[config.mk]
export PLATFORM = asap7
export DESIGN_NAME = cache_fill_ctrl_flat
export DESIGN_NICKNAME = d
export VERILOG_FILES = /design/src/rtl/cache_fill_if.sv /design/src/rtl/cache_fill_ctrl.sv /design/src/flat_wrapper.sv
export SDC_FILE = /design/constraint.sdc
export NUM_CORES = 1
export LEC_CHECK = 0
export ABC_CLOCK_PERIOD_IN_PS = 310
export BUFFER_PORTS_ARGS = -buffer_cell BUFx2_ASAP7_75t_R
export CAP_MARGIN = 25
export CORE_MARGIN = 1.2
export CORE_UTILIZATION = 40
export CORNER = TC
export DETAILED_ROUTE_END_ITERATION = 12
export PLACE_DENSITY = 0.72
export SLEW_MARGIN = 20
export SYNTH_ARGS = -nofsm -noshare
export SYNTH_HDL_FRONTEND = slang
export SYNTH_SLANG_ARGS = --single-unit
export TNS_END_PERCENT = 30
[constraint.sdc]
# times in ps, capacitances in fF
create_clock -name clk -period 310 [get_ports clk]
set_input_delay 15.5 -clock clk [delete_from_list [all_inputs] [get_ports clk]]
set_output_delay 15.5 -clock clk [all_outputs]
set_load 2 [all_outputs]
[src/rtl/cache_fill_if.sv]
// Bus of the cache fill controller: miss request from tag logic, pipelined memory
// read port and cache array write side. master = fill controller, slave = its environment.
interface cache_fill_if #(
   parameter int ADDR_W = 16,
   parameter int DATA_W = 16,
   parameter int WORDS  = 8
);
   localparam int IDX_W = $clog2(WORDS);

   // Request handshake: a read transfers on a cycle with mem_req & mem_ready both high;
   // mem_req and mem_addr hold until then. Returns carry no ready and arrive in issue order.
   logic              miss_detected;
   logic [ADDR_W-1:0] miss_address;
   logic              mem_req;
   logic              mem_ready;
   logic [ADDR_W-1:0] mem_addr;
   logic              mem_data_valid;
   logic [DATA_W-1:0] mem_data;
   logic              fsm_busy;
   logic              write_data_array;
   logic [IDX_W-1:0]  data_word_idx;
   logic [DATA_W-1:0] data_out;
   logic              write_tag_array;
   logic [ADDR_W-1:0] fill_addr;

   modport master (
      input  miss_detected, miss_address, mem_ready, mem_data_valid, mem_data,
      output mem_req, mem_addr, fsm_busy, write_data_array, data_word_idx, data_out,
             write_tag_array, fill_addr
   );

   modport slave (
      output miss_detected, miss_address, mem_ready, mem_data_valid, mem_data,
      input  mem_req, mem_addr, fsm_busy, write_data_array, data_word_idx, data_out,
             write_tag_array, fill_addr
   );
endinterface

[src/rtl/cache_fill_ctrl.sv]
// Cache-miss fill controller: fetches one block word by word from a pipelined memory,
// optionally critical-word-first, and drives the data/tag array write enables.
module cache_fill_ctrl #(
   parameter int ADDR_W   = 16,
   parameter int DATA_W   = 16,
   parameter int WORDS    = 8,
   parameter int BYTE_OFF = 1,
   parameter int CWF      = 0
) (
   input  logic          clk,
   input  logic          rst_n,
   cache_fill_if.master  bus,
   output logic          state_dbg
);
   localparam int IDX_W = $clog2(WORDS);
   localparam int CNT_W = IDX_W + 1;
   localparam int OFF_W = BYTE_OFF + IDX_W;
   localparam logic [ADDR_W-1:0] OFF_MASK  = ADDR_W'((64'd1 << OFF_W) - 64'd1);
   localparam logic [CNT_W-1:0]  CNT_WORDS = CNT_W'(WORDS);
   localparam logic [CNT_W-1:0]  CNT_LAST  = CNT_W'(WORDS - 1);

   typedef enum logic {S_IDLE = 1'b0, S_FILL = 1'b1} state_t;

   state_t            state, state_nxt;
   logic [ADDR_W-1:0] fill_addr_q;
   logic [IDX_W-1:0]  start_q;
   logic [CNT_W-1:0]  iss_cnt, ret_cnt;
   logic [IDX_W-1:0]  iss_idx, ret_idx;
   logic              req, issue_fire, ret_fire;

   // Word indices wrap inside IDX_W bits so the block base is never disturbed.
   assign iss_idx = start_q + iss_cnt[IDX_W-1:0];
   assign ret_idx = start_q + ret_cnt[IDX_W-1:0];

   always_comb begin
      state_nxt            = state;
      req                  = 1'b0;
      ret_fire             = 1'b0;
      bus.mem_req          = 1'b0;
      bus.mem_addr         = '0;
      bus.fsm_busy         = 1'b0;
      bus.write_data_array = 1'b0;
      bus.data_word_idx    = '0;
      bus.data_out         = '0;
      bus.write_tag_array  = 1'b0;
      case (state)
         S_IDLE: begin
            if (bus.miss_detected) state_nxt = S_FILL;
         end
         S_FILL: begin
            bus.fsm_busy      = 1'b1;
            req               = (iss_cnt < CNT_WORDS);
            bus.mem_req       = req;
            bus.mem_addr      = fill_addr_q | (ADDR_W'(iss_idx) << BYTE_OFF);
            bus.data_word_idx = ret_idx;
            // Beats with nothing outstanding are stray and must not write the array.
            if (bus.mem_data_valid && (ret_cnt < iss_cnt)) begin
               ret_fire             = 1'b1;
               bus.write_data_array = 1'b1;
               bus.data_out         = bus.mem_data;
               if (ret_cnt == CNT_LAST) begin
                  bus.write_tag_array = 1'b1;
                  state_nxt           = S_IDLE;
               end
            end
         end
         default: state_nxt = S_IDLE;
      endcase
      issue_fire = req & bus.mem_ready;
   end

   always_ff @(posedge clk or negedge rst_n) begin
      if (!rst_n) begin
         state       <= S_IDLE;
         fill_addr_q <= '0;
         start_q     <= '0;
         iss_cnt     <= '0;
         ret_cnt     <= '0;
      end else begin
         state <= state_nxt;
         if (state == S_IDLE) begin
            if (bus.miss_detected) begin
               fill_addr_q <= bus.miss_address & ~OFF_MASK;
               start_q     <= (CWF != 0) ? bus.miss_address[BYTE_OFF +: IDX_W] : '0;
               iss_cnt     <= '0;
               ret_cnt     <= '0;
            end
         end else begin
            if (issue_fire) iss_cnt <= iss_cnt + CNT_W'(1);
            if (ret_fire)   ret_cnt <= ret_cnt + CNT_W'(1);
         end
      end
   end

   assign bus.fill_addr = fill_addr_q;
   assign state_dbg     = (state == S_FILL);
endmodule

[src/flat_wrapper.sv]
// flat-port wrapper written by rule: the top's interface ports become plain ports
module cache_fill_ctrl_flat 
#(
   parameter int ADDR_W   = 16,
   parameter int DATA_W   = 16,
   parameter int WORDS    = 8,
   parameter int BYTE_OFF = 1,
   parameter int CWF      = 0
)
  (clk, rst_n, state_dbg, bus_miss_detected, bus_miss_address, bus_mem_ready, bus_mem_data_valid, bus_mem_data, bus_mem_req, bus_mem_addr, bus_fsm_busy, bus_write_data_array, bus_data_word_idx, bus_data_out, bus_write_tag_array, bus_fill_addr);
  cache_fill_if #(.ADDR_W(ADDR_W), .DATA_W(DATA_W), .WORDS(WORDS)) bus_i ();
  input  logic clk;
  input  logic rst_n;
  output logic state_dbg;
  input wire logic [$bits(bus_i.miss_detected)-1:0] bus_miss_detected;
  input wire logic [$bits(bus_i.miss_address)-1:0] bus_miss_address;
  input wire logic [$bits(bus_i.mem_ready)-1:0] bus_mem_ready;
  input wire logic [$bits(bus_i.mem_data_valid)-1:0] bus_mem_data_valid;
  input wire logic [$bits(bus_i.mem_data)-1:0] bus_mem_data;
  output wire logic [$bits(bus_i.mem_req)-1:0] bus_mem_req;
  output wire logic [$bits(bus_i.mem_addr)-1:0] bus_mem_addr;
  output wire logic [$bits(bus_i.fsm_busy)-1:0] bus_fsm_busy;
  output wire logic [$bits(bus_i.write_data_array)-1:0] bus_write_data_array;
  output wire logic [$bits(bus_i.data_word_idx)-1:0] bus_data_word_idx;
  output wire logic [$bits(bus_i.data_out)-1:0] bus_data_out;
  output wire logic [$bits(bus_i.write_tag_array)-1:0] bus_write_tag_array;
  output wire logic [$bits(bus_i.fill_addr)-1:0] bus_fill_addr;
  assign bus_i.miss_detected = bus_miss_detected;
  assign bus_i.miss_address = bus_miss_address;
  assign bus_i.mem_ready = bus_mem_ready;
  assign bus_i.mem_data_valid = bus_mem_data_valid;
  assign bus_i.mem_data = bus_mem_data;
  assign bus_mem_req = bus_i.mem_req;
  assign bus_mem_addr = bus_i.mem_addr;
  assign bus_fsm_busy = bus_i.fsm_busy;
  assign bus_write_data_array = bus_i.write_data_array;
  assign bus_data_word_idx = bus_i.data_word_idx;
  assign bus_data_out = bus_i.data_out;
  assign bus_write_tag_array = bus_i.write_tag_array;
  assign bus_fill_addr = bus_i.fill_addr;
  cache_fill_ctrl #(.ADDR_W(ADDR_W), .DATA_W(DATA_W), .WORDS(WORDS), .BYTE_OFF(BYTE_OFF), .CWF(CWF)) u_core (.clk(clk), .rst_n(rst_n), .bus(bus_i), .state_dbg(state_dbg));
endmodule
[asap7_excerpts/config.mk]
# From asap7/config.mk (excerpt)
# A value set with ?= is a default, which the design's own settings replace.
export DONT_USE_CELLS          = *x1p*_ASAP7* *xp*_ASAP7*
export DONT_USE_CELLS          += SDF* ICG*
export IO_PLACER_H             ?= M4
export IO_PLACER_V             ?= M5
export MIN_ROUTING_LAYER       ?= M2
export MIN_CLK_ROUTING_LAYER   ?= M4
export MAX_ROUTING_LAYER       ?= M7
[asap7_excerpts/tech.lef]
# From asap7/lef/asap7_tech_1x_201209.lef (excerpt)
LAYER M1
  TYPE ROUTING ;
  DIRECTION VERTICAL ;
  PITCH 0.036 ;
  WIDTH 0.018 ;
END M1
LAYER M2
  TYPE ROUTING ;
  DIRECTION HORIZONTAL ;
  WIDTH 0.018 ;
  PITCH 0.045 0.036 ;
END M2
LAYER M3
  TYPE ROUTING ;
  DIRECTION VERTICAL ;
  PITCH 0.036 ;
  WIDTH 0.018 ;
END M3
LAYER M4
  TYPE ROUTING ;
  DIRECTION HORIZONTAL ;
  PITCH 0.048 ;
  WIDTH 0.024 ;
END M4
LAYER M5
  TYPE ROUTING ;
  DIRECTION VERTICAL ;
  PITCH 0.048 ;
  WIDTH 0.024 ;
END M5
LAYER M6
  TYPE ROUTING ;
  DIRECTION HORIZONTAL ;
  PITCH 0.064 ;
  WIDTH 0.032 ;
END M6
LAYER M7
  TYPE ROUTING ;
  DIRECTION VERTICAL ;
  PITCH 0.064 ;
  WIDTH 0.032 ;
  TYPE ROUTING ;
  DIRECTION VERTICAL ;
END M7
# From asap7/lef/asap7sc7p5t_28_R_1x_220121a.lef (excerpt)
SITE asap7sc7p5t
  CLASS CORE ;
  SIZE 0.054 BY 0.270 ;
END asap7sc7p5t
[asap7_excerpts/setRC.tcl]
# From asap7/setRC.tcl (excerpt)
# kohm/um and fF/um, for estimates until the routed wires are extracted.
set_layer_rc -layer M2 -resistance 4.62311E-02 -capacitance 1.84542E-01
set_layer_rc -layer M3 -resistance 3.63251E-02 -capacitance 1.53955E-01
set_layer_rc -layer M4 -resistance 2.03083E-02 -capacitance 1.89434E-01
set_layer_rc -layer M5 -resistance 1.93005E-02 -capacitance 1.71593E-01
set_layer_rc -layer M6 -resistance 1.18619E-02 -capacitance 1.76146E-01
set_layer_rc -layer M7 -resistance 1.25311E-02 -capacitance 1.47030E-01
set_wire_rc -signal -resistance 3.23151E-02 -capacitance 1.73323E-01
set_wire_rc -clock -resistance 5.13971E-02 -capacitance 1.44549E-01
[asap7_excerpts/cells.lib]
/* Parts of the Liberty data used for synthesis and timing (excerpt, values as in the source).
   Cells: for some kinds of gate, the type with the most total area after synthesis (run 1). Some
   cells of the worst setup path after synthesis (run 1) are included. Delay tables are given for
   some arcs of that path, cut to the rows and columns near its slews and loads. Where several
   tables fit an arc's edges, the slowest sets its delay; tables that set no delay on this path are
   left out. The other tables are samples, cut to their first index points. Units and nominal
   conditions, the same in each file, are given once. Everything else is left out. */
/* asap7/lib/NLDM/asap7sc7p5t_AO_RVT_TT_nldm_211120.lib.gz */
library (asap7sc7p5t_AO_RVT_TT_nldm_211120) {
  delay_model : table_lookup;
  capacitive_load_unit (1,ff);
  leakage_power_unit : "1pW";
  time_unit : "1ps";
  voltage_unit : "1V";
  nom_temperature : 25;
  nom_voltage : 0.7;
  operating_conditions (PVT_0P7V_25C) {
    process : 1;
    temperature : 25;
    voltage : 0.7;
  }
  lu_table_template (delay_template_7x7_x1) {
    variable_1 : input_net_transition;
    variable_2 : total_output_net_capacitance;
  }
  cell (AO21x1_ASAP7_75t_R) {
    area : 0.08748;
    leakage_power () {
      value : 121.333;
    }
    pin (Y) {
      direction : output;
      function : "(A1 * A2) + (B)";
      max_capacitance : 46.08;
    }
    pin (A1) {
      direction : input;
      capacitance : 0.556025;
    }
    pin (A2) {
      direction : input;
      capacitance : 0.57002;
    }
    pin (B) {
      direction : input;
      capacitance : 0.570737;
    }
  }
  cell (AOI21x1_ASAP7_75t_R) {
    area : 0.11664;
    pin (Y) {
      direction : output;
      function : "(!A1 * !B) + (!A2 * !B)";
      max_capacitance : 23.04;
      timing () {
        related_pin : "B";
        timing_sense : negative_unate;
        timing_type : combinational;
        when : "(A1 * !A2)";
        cell_rise (delay_template_7x7_x1) {
          index_1 ("20, 40");
          index_2 ("0.36, 0.72, 1.44");
          values ( \
            "13.0771, 14.8806, 17.9231", \
            "16.8376, 19.17, 23.2923" \
          );
        }
      }
    }
    pin (A1) {
      direction : input;
      capacitance : 1.11252;
    }
    pin (A2) {
      direction : input;
      capacitance : 0.963289;
    }
    pin (B) {
      direction : input;
      capacitance : 1.13437;
    }
  }
}
/* asap7/lib/NLDM/asap7sc7p5t_INVBUF_RVT_TT_nldm_220122.lib.gz */
library (asap7sc7p5t_INVBUF_RVT_TT_nldm_211120) {
  lu_table_template (delay_template_7x7_x1) {
    variable_1 : input_net_transition;
    variable_2 : total_output_net_capacitance;
  }
  cell (BUFx12f_ASAP7_75t_R) {
    area : 0.26244;
    pin (Y) {
      direction : output;
      function : "A";
      max_capacitance : 368.64;
      timing () {
        related_pin : "A";
        timing_sense : positive_unate;
        timing_type : combinational;
        cell_fall (delay_template_7x7_x1) {
          index_1 ("10, 20, 40");
          index_2 ("5.76, 11.52");
          values ( \
            "18.1214, 20.4883", \
            "21.6225, 23.9807", \
            "27.5888, 30.0249" \
          );
        }
      }
    }
    pin (A) {
      direction : input;
      capacitance : 2.34288;
    }
  }
  cell (BUFx2_ASAP7_75t_R) {
    area : 0.0729;
    leakage_power () {
      value : 136.426;
    }
    pin (Y) {
      direction : output;
      function : "A";
      max_capacitance : 92.16;
    }
    pin (A) {
      direction : input;
      capacitance : 0.534279;
    }
  }
}
/* asap7/lib/NLDM/asap7sc7p5t_OA_RVT_TT_nldm_211120.lib.gz */
library (asap7sc7p5t_OA_RVT_TT_nldm_211120) {
  lu_table_template (delay_template_7x7_x1) {
    variable_1 : input_net_transition;
    variable_2 : total_output_net_capacitance;
  }
  cell (OA211x2_ASAP7_75t_R) {
    area : 0.11664;
    pin (Y) {
      direction : output;
      function : "(A1 * B * C) + (A2 * B * C)";
      max_capacitance : 92.16;
      timing () {
        related_pin : "B";
        timing_sense : positive_unate;
        timing_type : combinational;
        when : "(A1 * !A2 * C)";
        cell_rise (delay_template_7x7_x1) {
          index_1 ("10, 20");
          index_2 ("1.44, 2.88");
          values ( \
            "28.1596, 32.3016", \
            "30.5514, 34.6914" \
          );
        }
      }
    }
    pin (A1) {
      direction : input;
      capacitance : 0.488092;
    }
    pin (A2) {
      direction : input;
      capacitance : 0.516908;
    }
    pin (B) {
      direction : input;
      capacitance : 0.393812;
    }
    pin (C) {
      direction : input;
      capacitance : 0.404454;
    }
  }
}
/* asap7/lib/NLDM/asap7sc7p5t_SEQ_RVT_TT_nldm_220123.lib */
library (asap7sc7p5t_SEQ_RVT_TT_nldm_220123) {
  lu_table_template (delay_template_7x7) {
    variable_1 : input_net_transition;
    variable_2 : total_output_net_capacitance;
  }
  power_lut_template (passive_power_template_7x1) {
    variable_1 : input_transition_time;
  }
  cell (DFFASRHQNx1_ASAP7_75t_R) {
    area : 0.37908;
    leakage_power () {
      value : 288.555;
    }
    pin (QN) {
      direction : output;
      function : "IQN";
      max_capacitance : 46.08;
      timing () {
        related_pin : "CLK";
        timing_sense : non_unate;
        timing_type : rising_edge;
        cell_fall (delay_template_7x7) {
          index_1 ("5, 10, 20");
          index_2 ("2.88, 5.76, 11.52");
          values ( \
            "67.2161, 80.6453, 102.26", \
            "68.9454, 82.3745, 103.994", \
            "72.3062, 85.7377, 107.359" \
          );
        }
      }
    }
    pin (CLK) {
      direction : input;
      capacitance : 0.462899;
      internal_power () {
        when : "(!D * !RESETN * !SETN * !QN)";
        rise_power (passive_power_template_7x1) {
          index_1 ("5, 10");
          values ( \
            "0.267014, 0.264108" \
          );
        }
      }
    }
    pin (D) {
      direction : input;
      capacitance : 0.561679;
    }
    pin (RESETN) {
      direction : input;
      capacitance : 0.73979;
    }
    pin (SETN) {
      direction : input;
      capacitance : 1.07945;
    }
    ff (IQN,IQNN) {
      clear : "!SETN";
      clocked_on : "CLK";
      next_state : "!D";
      preset : "!RESETN";
    }
  }
}
/* asap7/lib/NLDM/asap7sc7p5t_SIMPLE_RVT_TT_nldm_211120.lib.gz */
library (asap7sc7p5t_SIMPLE_RVT_TT_nldm_211120) {
  lu_table_template (delay_template_7x7_x1) {
    variable_1 : input_net_transition;
    variable_2 : total_output_net_capacitance;
  }
  cell (AND2x4_ASAP7_75t_R) {
    area : 0.1458;
    leakage_power () {
      value : 299.573;
    }
    pin (Y) {
      direction : output;
      function : "(A * B)";
      max_capacitance : 184.32;
    }
    pin (A) {
      direction : input;
      capacitance : 1.02282;
    }
    pin (B) {
      direction : input;
      capacitance : 0.986417;
    }
  }
  cell (NOR2x1_ASAP7_75t_R) {
    area : 0.08748;
    leakage_power () {
      value : 82.0628;
    }
    pin (Y) {
      direction : output;
      function : "(!A * !B)";
      max_capacitance : 46.08;
    }
    pin (A) {
      direction : input;
      capacitance : 1.00136;
    }
    pin (B) {
      direction : input;
      capacitance : 1.01718;
    }
  }
  cell (NOR2x2_ASAP7_75t_R) {
    area : 0.1458;
    pin (Y) {
      direction : output;
      function : "(!A * !B)";
      max_capacitance : 92.16;
      timing () {
        related_pin : "A";
        timing_sense : negative_unate;
        timing_type : combinational;
        cell_fall (delay_template_7x7_x1) {
          index_1 ("5, 10, 20, 40");
          index_2 ("2.88, 5.76");
          values ( \
            "11.2455, 16.0231", \
            "12.9059, 17.7242", \
            "16.426, 21.2654", \
            "21.9103, 27.9938" \
          );
        }
      }
    }
    pin (A) {
      direction : input;
      capacitance : 1.93079;
    }
    pin (B) {
      direction : input;
      capacitance : 2.05083;
    }
  }
  cell (XOR2x1_ASAP7_75t_R) {
    area : 0.17496;
    pin (Y) {
      direction : output;
      function : "(A * !B) + (!A * B)";
      max_capacitance : 46.08;
      timing () {
        related_pin : "A";
        timing_sense : positive_unate;
        timing_type : combinational;
        when : "!B";
        cell_fall (delay_template_7x7_x1) {
          index_1 ("20, 40, 80, 160");
          index_2 ("0.72, 1.44");
          values ( \
            "26.6104, 28.6239", \
            "31.2756, 33.2903", \
            "38.1039, 40.2698", \
            "48.0274, 50.3862" \
          );
        }
      }
    }
    pin (A) {
      direction : input;
      capacitance : 1.519;
    }
    pin (B) {
      direction : input;
      capacitance : 1.52258;
    }
  }
}
Word level (Yosys, flattened, before mapping)
Index checks and enable logic that the tools add are counted.

Register bits: 21. Output and inout port bits: 56. Word-level logic and storage cells: 39.

Add/subtract/negate cells: 2. Magnitude comparators: 2. Eq/ne operators: 3. Multiplexer cells: 20. Bitwise gates (word level): 3. Reductions and logical operators: 5.

Operators with widths (number): 16-bit two-way mux (3); 4-bit two-way mux (5); 16-bit by 4-bit bitwise OR with 16-bit output (1); 1-bit two-way mux (10); 4-bit by 1-bit adder with 4-bit output, second input constant (2); 2-bit AND reduction (3); 4-bit by 3-bit == test with 1-bit output, second input constant (1); 4-bit less-than comparator (1); 4-bit less-than comparator, second input constant (1); 2-bit != test, second input constant (2); 3-bit two-way mux (1); 1-bit one-hot mux with 2 select lines (1); 2-bit nonzero test (1); 1-bit AND (1); 1-bit logical AND (1); 1-bit NOT (1).

Longest topological paths before layout
Gate-level depths: netlist (run 1).

Depth in word-level cells: 6. Mapped depth: 8.

Least setup slack after synthesis (run 1)
OpenSTA, ideal clock, no wires.

Path kind: register to register. Start: register u_core.ret_cnt[3]. End: register u_core.state, in the netlist u_core.state_dbg. Setup time: 27.7 ps. Arrival time: 226.7 ps. Path slack: 55.6 ps. Cell stages (with the launch flop): 8. Buffers on the path: 2. Period minus slack after synthesis: 254.4 ps. Path through: DFFASRHQNx1 XOR2x1 AOI21x1 OA211x2 BUFx6f NOR2x2 BUFx12f AOI22x1.

Word-level cells in the longest chain between the ends: 4. Elaborated cells on any way between the ends: 6. Classes of those cells: order compare: 1; eq/ne: 1; mux: 3; reduce/logical: 1.

Ends and longest elaborated chain: from (decl) (RTL line cache_fill_ctrl.sv:27) `logic [CNT_W-1:0] iss_cnt, ret_cnt;`; from (signal assigned) (RTL line cache_fill_ctrl.sv:90) `if (ret_fire) ret_cnt <= ret_cnt + CNT_W'(1);`; 4-bit less-than comparator or 4-bit by 3-bit == test with 1-bit output (tied branches) (RTL line cache_fill_ctrl.sv:57, cache_fill_ctrl.sv:61); 1-bit logical AND or 1-bit two-way mux (tied branches) (RTL line cache_fill_ctrl.sv:57, cache_fill_ctrl.sv:61); 1-bit two-way mux (*) (RTL line cache_fill_ctrl.sv:57) `if (bus.mem_data_valid && (ret_cnt < iss_cnt)) begin`; 1-bit one-hot mux with 2 select lines (*) (RTL line cache_fill_ctrl.sv:46) `case (state)`; named net u_core.state_nxt (RTL line cache_fill_ctrl.sv:24) `state_t state, state_nxt;`; to (signal assigned) (RTL line cache_fill_ctrl.sv:80) `state <= state_nxt;`; to (decl) (RTL line cache_fill_ctrl.sv:24).

Mark *: on every way through the listed nets, which the timed path passes. The rest lies on a longest branch. A chain may end at the register's enable or synchronous reset.

Worst setup path after layout (run 1)
Start: register u_core.ret_cnt[3]. End: output bus_write_tag_array.

Word-level cells in the longest chain between the ends: 4. Elaborated cells on any way between the ends: 6. Classes of those cells: order compare: 1; eq/ne: 1; mux: 3; reduce/logical: 1.

Ends and longest elaborated chain: 4-bit less-than comparator or 4-bit by 3-bit == test with 1-bit output (tied branches) (RTL line cache_fill_ctrl.sv:57, cache_fill_ctrl.sv:61); 1-bit logical AND or 1-bit two-way mux (tied branches) (RTL line cache_fill_ctrl.sv:57, cache_fill_ctrl.sv:61); 1-bit two-way mux (*) (RTL line cache_fill_ctrl.sv:57); 1-bit two-way mux (*) (RTL line cache_fill_ctrl.sv:46); to (decl) (RTL line flat_wrapper.sv:26) `output wire logic [$bits(bus_i.write_tag_array)-1:0] bus_write_tag_array;`.

Mark *: on every way between the ends. The rest lies on a longest branch, timed or not.

Use of the excerpt's cells after synthesis (run 1)
Cells by type: DFFASRHQNx1 (number 21, area of all instances 7.961 µm²); AND2x4 (number 17, area of all instances 2.479 µm²); NOR2x1 (number 20, area of all instances 1.750 µm²); AO21x1 (number 14, area of all instances 1.225 µm²); BUFx2 (number 15, area of all instances 1.094 µm²); BUFx12f (number 2, area of all instances 0.525 µm²); AOI21x1 (number 2, area of all instances 0.233 µm²); OA211x2 (number 2, area of all instances 0.233 µm²); XOR2x1 (number 1, area of all instances 0.175 µm²); NOR2x2 (number 1, area of all instances 0.146 µm²); types not in the excerpt (19) (number 69, area of all instances 6.036 µm²); all cells (number 164, area of all instances 21.855 µm²).

Slew, load and delay along the worst setup path after synthesis (run 1)
OpenSTA, ideal clock, no wires.

Path kind: register to register. Clock arrival at the launching flip-flop: 0.0 ps.

Arc by arc: DFFASRHQNx1 (pins CLK->QN, edges rise->fall, input slew 0.0 ps, fanout 5, load 5.08 fF, cell delay 75.7 ps); XOR2x1 (pins A->Y, edges fall->fall, input slew 52.1 ps, fanout 1, load 1.13 fF, cell delay 34.5 ps); AOI21x1 (pins B->Y, edges fall->rise, input slew 20.1 ps, fanout 1, load 0.39 fF, cell delay 13.3 ps); OA211x2 (pins B->Y, edges rise->rise, input slew 14.1 ps, fanout 1, load 1.20 fF, cell delay 28.5 ps); BUFx6f (pins A->Y, edges rise->rise, input slew 13.3 ps, fanout 6, load 5.32 fF, cell delay 19.6 ps); NOR2x2 (pins A->Y, edges rise->fall, input slew 12.2 ps, fanout 2, load 4.68 fF, cell delay 16.7 ps); BUFx12f (pins A->Y, edges fall->fall, input slew 22.8 ps, fanout 10, load 10.87 fF, cell delay 24.6 ps); AOI22x1 (pins B1->Y, edges fall->rise, input slew 12.0 ps, fanout 1, load 0.56 fF, cell delay 13.9 ps).

Arrival time: 226.7 ps. Required time: 282.3 ps. Path slack: 55.6 ps.

==> flow_summary_export.csv, run 1 <==
group,metric,value,unit
run_status,status,"finished, violations left",
run_status,violations,"setup timing",
placement,gp_congestion,0.515,
route,vias_per_cell,5.49,
clock_network,cts_buffers,3,
timing,whs,0.828,ps
finish,multi_input_area,11.1,um2
placement,hpwl,386,um
floorplanning,dieArea,95.9,um2
route,drt_iter0_drc,32,
floorplanning,core_area,51.6,um2
timing,clock_skew,4.57,ps
route,totalWireLength,537,um
timing,final_hold_viol_count,0,
finish,final_nets,331,
yosys,ys_seq_area_share,36.4,%
worst_setup_path,end_kind,"output port",
power,ir_drop,4.18,mV
finish,post_route_cells_drive_above_1_share,53.6,%
finish,area_growth,50.2,%
placement,placed_cells,307,
route,vias,1895,
worst_setup_path,crit_type,"flip-flop to output port",
floorplanning,row_count,26,
global_route,grt_overflow,0,
power,powerDensity,21200,mW/mm2
yosys,syn-cell-area,21.9,um2
power,power,0.000696,W
yosys,synth_common_cells,"21 x DFFASRHQNx1, 21 x INVx1, 20 x NOR2x1",
clock_network,cts_root_buffer,"BUFx2",
timing,setup_viol,11,
worst_setup_path,startpoint_type,"flip-flop",
timing,fmax,3.20,GHz
route,drt_pre_antenna_iters,3,
route,drc,0,
worst_setup_path,regToRegSetupSlack,21,ps
yosys,async_flop_share,100,%
clock_network,htreeDepth,1,
global_route,grt_use_total,6.85,%
floorplanning,start_util,42.4,%
yosys,synthFlopType,"DFFASRHQNx1",
worst_hold_path,holdCritPathClass,"input pin to asynchronous set/reset pin",
timing,rsz0062_at_grt,"true",
yosys,avgSynthCellArea,0.133,um2
power,leakage,27.2,nW
global_route,grt_max_degree,39,
global_route,grt_pass1_wl,869,um
finish,diodes,0,
floorplanning,fp.dieH,9.79,um
clock_network,cts.sinks,21,
timing,relSlewSlack,62.5,%
timing,fin_crit_sh,101,%
placement,port_buffers,83,
placement,place_area,28.8,um2
finish,instances_no_fill,345,
yosys,syn_inst,164,
floorplanning,pin_count,93,
worst_setup_path,r2r_cells,4,
timing,worst_slack,-2.83,ps
yosys,synthTopCellsByArea,"DFFASRHQNx1 36%, AND2x4 11%, NOR2x1 8.0%",
yosys,ys_types,29,
route,ant_nets,0,
clock_network,clk_pin_slew,38,ps
global_route,grt_pass1_vias,1834,
worst_setup_path,critPathMaxFanout,5,
yosys,synth_top_area_cell,"DFFASRHQNx1",
finish,nFillCells,297,
route,avgRoutedWirePerCell,1.56,um
yosys,ys_ff_latch,21,
timing,fin_crit,313,ps
finish,final-seq-area,7.96,um2
clock_network,clk_path_buf_depth,2,
timing,slew_viol_final,0,
yosys,synth_top_cell_area_share,36.4,%
worst_setup_path,cp.required,295,ps
finish,fin_util,63.7,%
clock_network,cts_tree,"done",
floorplanning,die_x,9.79,um
worst_setup_path,worstReg2RegEnd,"u_core.ret_cnt[2]",
finish,stdcell_area,32.8,um2
worst_setup_path,cp.arrival,297,ps
worst_setup_path,r2r_start,"u_core.state_dbg",
run,drv_cap,0,
timing,worstMarginPinSlew,120,ps
clock_network,clk_latency,48,ps
yosys,synth_warnings,1,
[per-stage QoR]
step,setup slack [ps],TNS (ps)
2_1_floorplan,55.6,0
3_3_place_gp,14.6,0
3_5_place_dp,13.4,0
4_1_cts,-1.97,-3.85
5_1_grt,-11.9,-170
6_report,-2.83,-23.1
[how the worst max path moves through the flow]
stage	start	slack [ps]	to	cells after the start
after floorplan	u_core.ret_cnt[3]	56	u_core.state_dbg	7
after global placement	u_core.ret_cnt[3]	15	bus_write_tag_array	6
after detailed placement	u_core.ret_cnt[3]	13	bus_write_tag_array	6
after CTS	u_core.ret_cnt[3]	-2	bus_data_out[11]	8
after global routing	u_core.ret_cnt[3]	-12	bus_write_tag_array	8
final	u_core.ret_cnt[3]	-3	bus_write_tag_array	8
[power breakdown]
part / switching, W / internal, W / total [W]
registers: 0.0000326 / 0.000129 / 0.000162
logic: 0.000228 / 0.000258 / 0.000485
clock network: 0.0000259 / 0.0000235 / 0.0000494
[cell families (layout without fill, tap and decap cells)]
logic type                Yosys count  after routing  synth area share (%)
and+or+nand+nor                    65             67                  31.2
buffers and inverters              41            144                  13.6
AOI/OAI and AO/OA                  30             30                  14.6
DFF                                21             21                  36.4
xor gates and xnor gates            5              5                  3.80
other                               2             26                 0.400
[placed cells by master, fill, tap and decap left out]
master        n
AO22x2        1
BUFx6f        9
NOR2x2        3
INVx2         1
OA211x2       2
OR3x1         3
AND2x2        2
NAND2x1       3
XNOR2x1       1
XOR2x1        1
INVx1        20
AO21x2        2
AO211x2       1
OAI21x1       5
OA21x2        2
TIELOx1       5
BUFx2        93
AOI21x1       2
AND3x1       15
DFFASRHQNx1  21
TIEHIx1      21
BUFx10        1
OR5x1         1
OR4x1         3
NOR2x1       20
AND2x4       17
XNOR2x2       2
BUFx3        17
AOI22x1       1
XOR2x2        1
AO21x1       14
BUFx4f        3
[per-layer routing]
metal  wire length [um]  vias up  global-route usage (%)  part of all wire (%)
M7                    0        -                       0                     0
M6                    0        0                       0                     0
M5                   40        0                    2.55                   7.4
M4                   45       59                    2.66                   8.4
M3                  265      140                    13.8                    49
M2                  186      955                    14.3                    35
M1                    -      741                       -                     -
[registers in the layout, indices dropped and copies added, names as in the netlist]
signal	cells
u_core.bus.fill_addr	12
u_core.iss_cnt	4
u_core.ret_cnt	4
u_core.state_dbg	1
[critical path, cell delays in order (launching register included)]
cell	delay, ps
DFFASRHQNx1	73
BUFx3	29
INVx2	7
AO22x2	20
AO21x2	35
NOR2x2	21
BUFx6f	24
AND2x4	20
BUFx6f	16
[area by class of cell]
type | count | share of cell area, %
multi-input cells | 102 | 33.9
repair buffers | 119 | 29.6
flip-flops and latches | 21 | 24.3
well taps | 52 | 4.62
tie cells | 26 | 3.47
inverters | 21 | 2.84
clock buffers | 4 | 1.29
[repair_timing]
item	in CTS	in global routing
endpoints found under the setup margin	18	18
pin swaps	4	7
gates cloned	2	0
hold buffers	14	1
hold endpoints to repair	33	1
resized for setup	12	19
setup buffers	16	1
(Power assumes the default switching activity.)
==> inputs of run 2 (changes only) <==
ABC_AREA = 1   (was not set)
ABC_CLOCK_PERIOD_IN_PS = not set   (was 310)
PLACE_DENSITY = 0.71   (was 0.72)
==> flow_summary_export.csv, run 2 <==
group,metric,value,unit
yosys,synth_warnings,1,
worst_setup_path,worstReg2RegEnd,"u_core.ret_cnt[2]",
yosys,async_flop_share,100,%
route,dr_wl_m4,62,um
timing,fmax,3.36,GHz
timing,relSlewSlack,69.1,%
global_route,grt_max_degree,23,
run,drv_cap,0,
yosys,synthTopCellsByArea,"DFFASRHQNx1 33%, NOR2x1 10%, AND3x1 7.6%",
finish,final_cell_mix,"101 x BUFx2, 29 x NOR2x1, 21 x AND3x1, 21 x DFFASRHQNx1, 21 x TIEHIx1",
timing,fin_tns_setup,0,ps
finish,final_common_cell,"BUFx2",
finish,diodes,0,
floorplanning,row_count,28,
yosys,synth_common_cells,"28 x NOR2x1, 21 x AND3x1, 21 x DFFASRHQNx1",
worst_setup_path,critPathMaxFanout,10,
timing,worstMarginPinSlew,98.9,ps
power,pwr-share-clk,5.1,%
clock_network,clk_latency,48,ps
worst_setup_path,r2r_cells,8,
worst_setup_path,end_kind,"output port",
placement,gp_congestion,0.529,
clock_network,cts_tree,"done",
power,p_sw_share,47.5,%
placement,port_buffers,83,
yosys,synthFlopType,"DFFASRHQNx1",
floorplanning,pin_count,93,
worst_setup_path,regToRegSetupSlack,53,ps
yosys,avgSynthCellArea,0.124,um2
route,drt_iter0_drc,17,
floorplanning,dieArea,104,um2
finish,post_route_cells_drive_above_1_share,50.0,%
yosys,yosysMostFrequentCell,"NOR2x1",
power,powerDensity,22000,mW/mm2
clock_network,htreeDepth,1,
power,combPwrFrac,73.1,%
timing,setup_viol,0,
clock_network,cts_root_buffer,"BUFx2",
floorplanning,start_util,41.5,%
run_status,status,"complete, no violations",
yosys,ys_seq_area_share,32.8,%
power,power,0.000750,W
timing,final_hold_viol_count,0,
worst_setup_path,cp.required,295,ps
timing,slew_viol_final,0,
finish,nFillCells,354,
timing,fin_crit,298,ps
clock_network,clk_pin_slew,37,ps
clock_network,cts_buffers,3,
clock_network,cts.sinks,21,
yosys,syn_inst,195,
route,drt_pre_antenna_iters,2,
yosys,ys_types,30,
route,vias_per_cell,5.61,
route,m3WireLength,299,um
power,switchingPower,0.000357,W
worst_setup_path,startpoint_type,"flip-flop",
power,seqPwrFrac,21.8,%
placement,hpwl,447,um
power,leakage,26.5,nW
yosys,synth_top_cell_area_share,32.8,%
finish,final_nets,358,
worst_setup_path,path_cells,"BUFx3, INVx2, NAND2x1, AOI21x1, NOR2x2, AND3x2, BUFx2",
worst_setup_path,r2r_start,"u_core.iss_cnt[1]",
timing,rsz0062_at_grt,"false",
global_route,grt_pass1_wl,942,um
yosys,syn-cell-area,24.2,um2
route,m2_length,200,um
power,ir_drop,5.25,mV
yosys,ys_ff_latch,21,
clock_network,clk_path_buf_depth,2,
timing,fin_crit_sh,96.0,%
finish,area_growth,40.6,%
finish,fin_util,58.4,%
worst_hold_path,holdCritPathClass,"input pin to asynchronous set/reset pin",
floorplanning,core_area,58.4,um2
yosys,synth_top_area_cell,"DFFASRHQNx1",
floorplanning,die_x,10.2,um
route,avgRoutedWirePerCell,1.60,um
finish,largest_reg_flops,12,
global_route,grt_use_total,7.21,%
placement,place_ws,36.7,ps
timing,whs,5.32,ps
worst_setup_path,cp.arrival,282,ps
route,totalWireLength,603,um
timing,clock_skew,3.64,ps
power,p_int,0.000393,W
timing,worst_slack,12.3,ps
global_route,grt_pass1_vias,2078,
worst_setup_path,critPathSlowestCell,"DFFASRHQNx1",
worst_setup_path,crit_type,"flip-flop to output port",
global_route,grt_overflow,0,
floorplanning,fp.dieH,10.2,um
route,ant_nets,0,
worst_setup_path,cp_slowest_stage_delay,62,ps
route,drc,0,
route,vias,2111,
run 2: stage by stage:
stage / std cells / cell area, um2
detailed placement: 344 / 31.4
global placement: 344 / 31.4
global route: 376 / 34.1
floorplan: 219 / 25.3
CTS: 371 / 33.5
finish: 376 / 34.1
run 2: how the worst max path moves through the flow:
stage / depth (start not counted) / to / from
floorplan: 8 / u_core.ret_cnt[1] / u_core.ret_cnt[0]
global placement: 6 / bus_write_tag_array / u_core.ret_cnt[3]
detailed placement: 6 / bus_write_tag_array / u_core.ret_cnt[3]
CTS: 7 / bus_data_out[6] / u_core.iss_cnt[3]
global route: 7 / bus_data_out[6] / u_core.ret_cnt[3]
finish: 7 / bus_data_out[6] / u_core.iss_cnt[3]
run 2: layout make-up:
class / count / area [um2] / area share, %
Multi-Input combinational cell: 127 / 12.9 / 37.7
Timing Repair Buffer: 116 / 8.85 / 26.0
Clock buffer: 4 / 0.292 / 0.855
Sequential cell: 21 / 7.96 / 23.3
Tap cell: 56 / 1.63 / 4.79
Tie cell: 26 / 1.14 / 3.33
Inverter: 26 / 1.37 / 4.02
run 2: metal layers:
layer | GRT usage, % | vias up | share of wire, %
M4 | 3.77 | 61 | 10
M2 | 13.7 | 1084 | 33
M3 | 14.8 | 144 | 50
M6 | 0 | 0 | 0
M1 | - | 822 | -
M5 | 2.96 | 0 | 6.8
M7 | 0 | - | 0
run 2: logic make-up after synthesis:
logic type,Yosys count,share of synthesized area [%]
AND/OR/NAND/NOR,92,37.0
buffers and inverters,47,14.7
AO/OA/AOI/OAI,28,11.7
flip-flops,21,32.8
XOR/XNOR,5,3.43
other,2,0.361
run 2: worst max-delay path: cells and delay by family (launching register included):
| family | cells | cell delay [ps] |
|---|---|---|
| and+or+nand+nor | 3 | 75 |
| buffers and inverters | 3 | 63 |
| DFF | 1 | 62 |
| AOI/OAI and AO/OA | 1 | 32 |
run 2: power groups by stage:
stage                     clock [W]  sequential [W]  combinational, W
after floorplan                   0        0.000161          0.000410
after global placement            0        0.000182          0.000487
after detailed placement          0        0.000183          0.000491
after CTS                 0.0000391        0.000163          0.000535
after global routing      0.0000419        0.000166          0.000576
final                     0.0000382        0.000164          0.000548
run 2: repair_timing:
| action | CTS | global route |
|---|---|---|
| endpoints found under the hold margin | 33 | 0 |
| hold buffers | 14 | 0 |
| pin swaps | 1 | 4 |
| cloned | 1 | 1 |
| endpoints found under the setup margin | 17 | 17 |
| setup buffers | 8 | 4 |
| gates resized for setup | 0 | 5 |
==> inputs of run 3 (changes only) <==
CELL_PAD_IN_SITES_DETAIL_PLACEMENT = 2   (was not set)
CELL_PAD_IN_SITES_GLOBAL_PLACEMENT = 2   (was not set)
CORE_UTILIZATION = 28   (was 40)
PLACE_DENSITY = not set   (was 0.71)
PLACE_DENSITY_LB_ADDON = 0.1   (was not set)
SLEW_MARGIN = not set   (was 20)
==> flow_summary_export.csv, run 3 (synthesized netlist as in run 2, its figures left out) <==
group,metric,value,unit
route,m2_length,278,um
finish,final-seq-area,7.96,um2
floorplanning,pin_count,93,
route,totalWireLength,715,um
power,power,0.000795,W
timing,clock_skew,5.11,ps
clock_network,cts_root_buffer,"BUFx2",
floorplanning,core_area,82.3,um2
placement,place_ws,27.0,ps
route,dr_wl_m4,72,um
worst_setup_path,critPathMaxFanout,5,
power,ir_drop,3.94,mV
route,vias_per_cell,5.43,
worst_setup_path,regToRegSetupSlack,42,ps
clock_network,clk_latency,50,ps
clock_network,cts_buffers,3,
placement,placed_cells,355,
finish,area_growth,45.0,%
run_status,status,"complete, no violations",
global_route,grt_overflow,0,
global_route,grt_max_degree,34,
route,avgRoutedWirePerCell,1.85,um
finish,nFillCells,583,
worst_setup_path,crit_type,"flip-flop to output port",
timing,final_hold_viol_count,0,
floorplanning,fp.dieH,11.7,um
worst_hold_path,holdCritPathClass,"input pin to asynchronous set/reset pin",
placement,gp_congestion,0.529,
clock_network,htreeDepth,1,
power,leakage,28.5,nW
timing,fin_crit,310,ps
floorplanning,row_count,33,
floorplanning,die_x,11.7,um
worst_setup_path,r2r_start,"u_core.state_dbg",
timing,worst_slack,0.163,ps
finish,final_nets,358,
finish,largest_reg_flops,12,
worst_setup_path,cp.arrival,294,ps
worst_setup_path,end_kind,"output port",
worst_setup_path,worstReg2RegEnd,"u_core.iss_cnt[1]",
timing,worstMarginPinSlew,98.6,ps
clock_network,clk_path_buf_depth,2,
placement,hpwl,534,um
timing,fmax,3.23,GHz
clock_network,cts.sinks,21,
worst_setup_path,startpoint_type,"flip-flop",
route,drt_pre_antenna_iters,4,
timing,relSlewSlack,69.2,%
timing,slew_viol_final,0,
route,vias,2097,
finish,multi_input_area,12.8,um2
placement,port_buffers,83,
worst_setup_path,r2r_cells,7,
finish,instances_no_fill,386,
worst_setup_path,cp.required,295,ps
route,ant_nets,0,
route,top_layer,"M5",
finish,diodes,0,
route,m3WireLength,336,um
timing,fin_crit_sh,99.9,%
global_route,grt_use_total,6.38,%
clock_network,cts_tree,"done",
floorplanning,dieArea,137,um2
timing,setup_viol,0,
timing,rsz0062_at_grt,"true",
global_route,grt_pass1_vias,2195,
finish,final_cell_mix,"88 x BUFx2, 28 x NOR2x1, 23 x BUFx3",
power,powerDensity,22600,mW/mm2
route,drt_iter0_drc,55,
route,drc,0,
run,drv_cap,0,
floorplanning,start_util,29.5,%
clock_network,clk_pin_slew,42,ps
finish,post_route_cells_drive_above_1_share,50.3,%
timing,fin_tns_setup,0,ps
global_route,grt_pass1_wl,1120,um
finish,final_common_cell,"BUFx2",
timing,whs,1.94,ps
run 3: repair_timing:
| item | CTS | global route |
|---|---|---|
| hold buffers | 14 | 0 |
| endpoints found under the hold margin | 33 | 0 |
| gates resized for setup | 7 | 14 |
| gates cloned | 2 | 0 |
| setup buffers | 11 | 0 |
| pin swaps | 3 | 2 |
| setup endpoints to repair | 17 | 18 |
run 3: worst max path at each step:
stage | slack [ps] | start | to
2_1_floorplan | 68 | u_core.ret_cnt[0] | u_core.ret_cnt[1]
3_3_place_gp | 31 | u_core.iss_cnt[3] | bus_data_out[8]
3_5_place_dp | 27 | u_core.iss_cnt[3] | bus_write_tag_array
4_1_cts | -1 | u_core.iss_cnt[3] | bus_data_out[9]
5_1_grt | -12 | u_core.iss_cnt[3] | bus_data_out[9]
6_report | 0.2 | u_core.iss_cnt[3] | bus_data_out[9]
run 3: worst max-delay path, stage by stage, from the launching register on:
cell         delay, ps
DFFASRHQNx1         84
BUFx3               31
NAND2x1             12
AOI21x1             22
NOR2x2              22
BUFx3               24
AND3x2              27
BUFx2               21
run 3: report_power, final:
group	leakage, nW	switching, W	internal [W]	total (W)
Sequential	3.57	0.0000334	0.000131	0.000165
Clock	0.512	0.0000271	0.0000235	0.0000506
Combinational	24.4	0.000308	0.000272	0.000580
run 3: per-layer routing:
metal	global-route usage (%)	up-vias
M5	1.51	0
M6	0	0
M1	-	822
M3	12.9	115
M4	3.25	39
M2	13.4	1121
M7	0	-
run 3: layout make-up:
type / count / area share, %
flip-flops and latches: 21 / 22.6
multi-input cells: 126 / 36.5
tie cells: 26 / 3.24
well taps: 66 / 5.47
clock buffers: 4 / 1.20
inverters: 26 / 3.86
repair buffers: 117 / 27.1
run 3: metrics by stage:
| stage | utilization (%) | cell area (um2) |
|---|---|---|
| after floorplan | - | 25.3 |
| after global placement | 38.7 | 31.8 |
| after detailed placement | 38.7 | 31.8 |
| after CTS | 42.3 | 34.8 |
| after global routing | 42.7 | 35.2 |
| final | 42.7 | 35.2 |
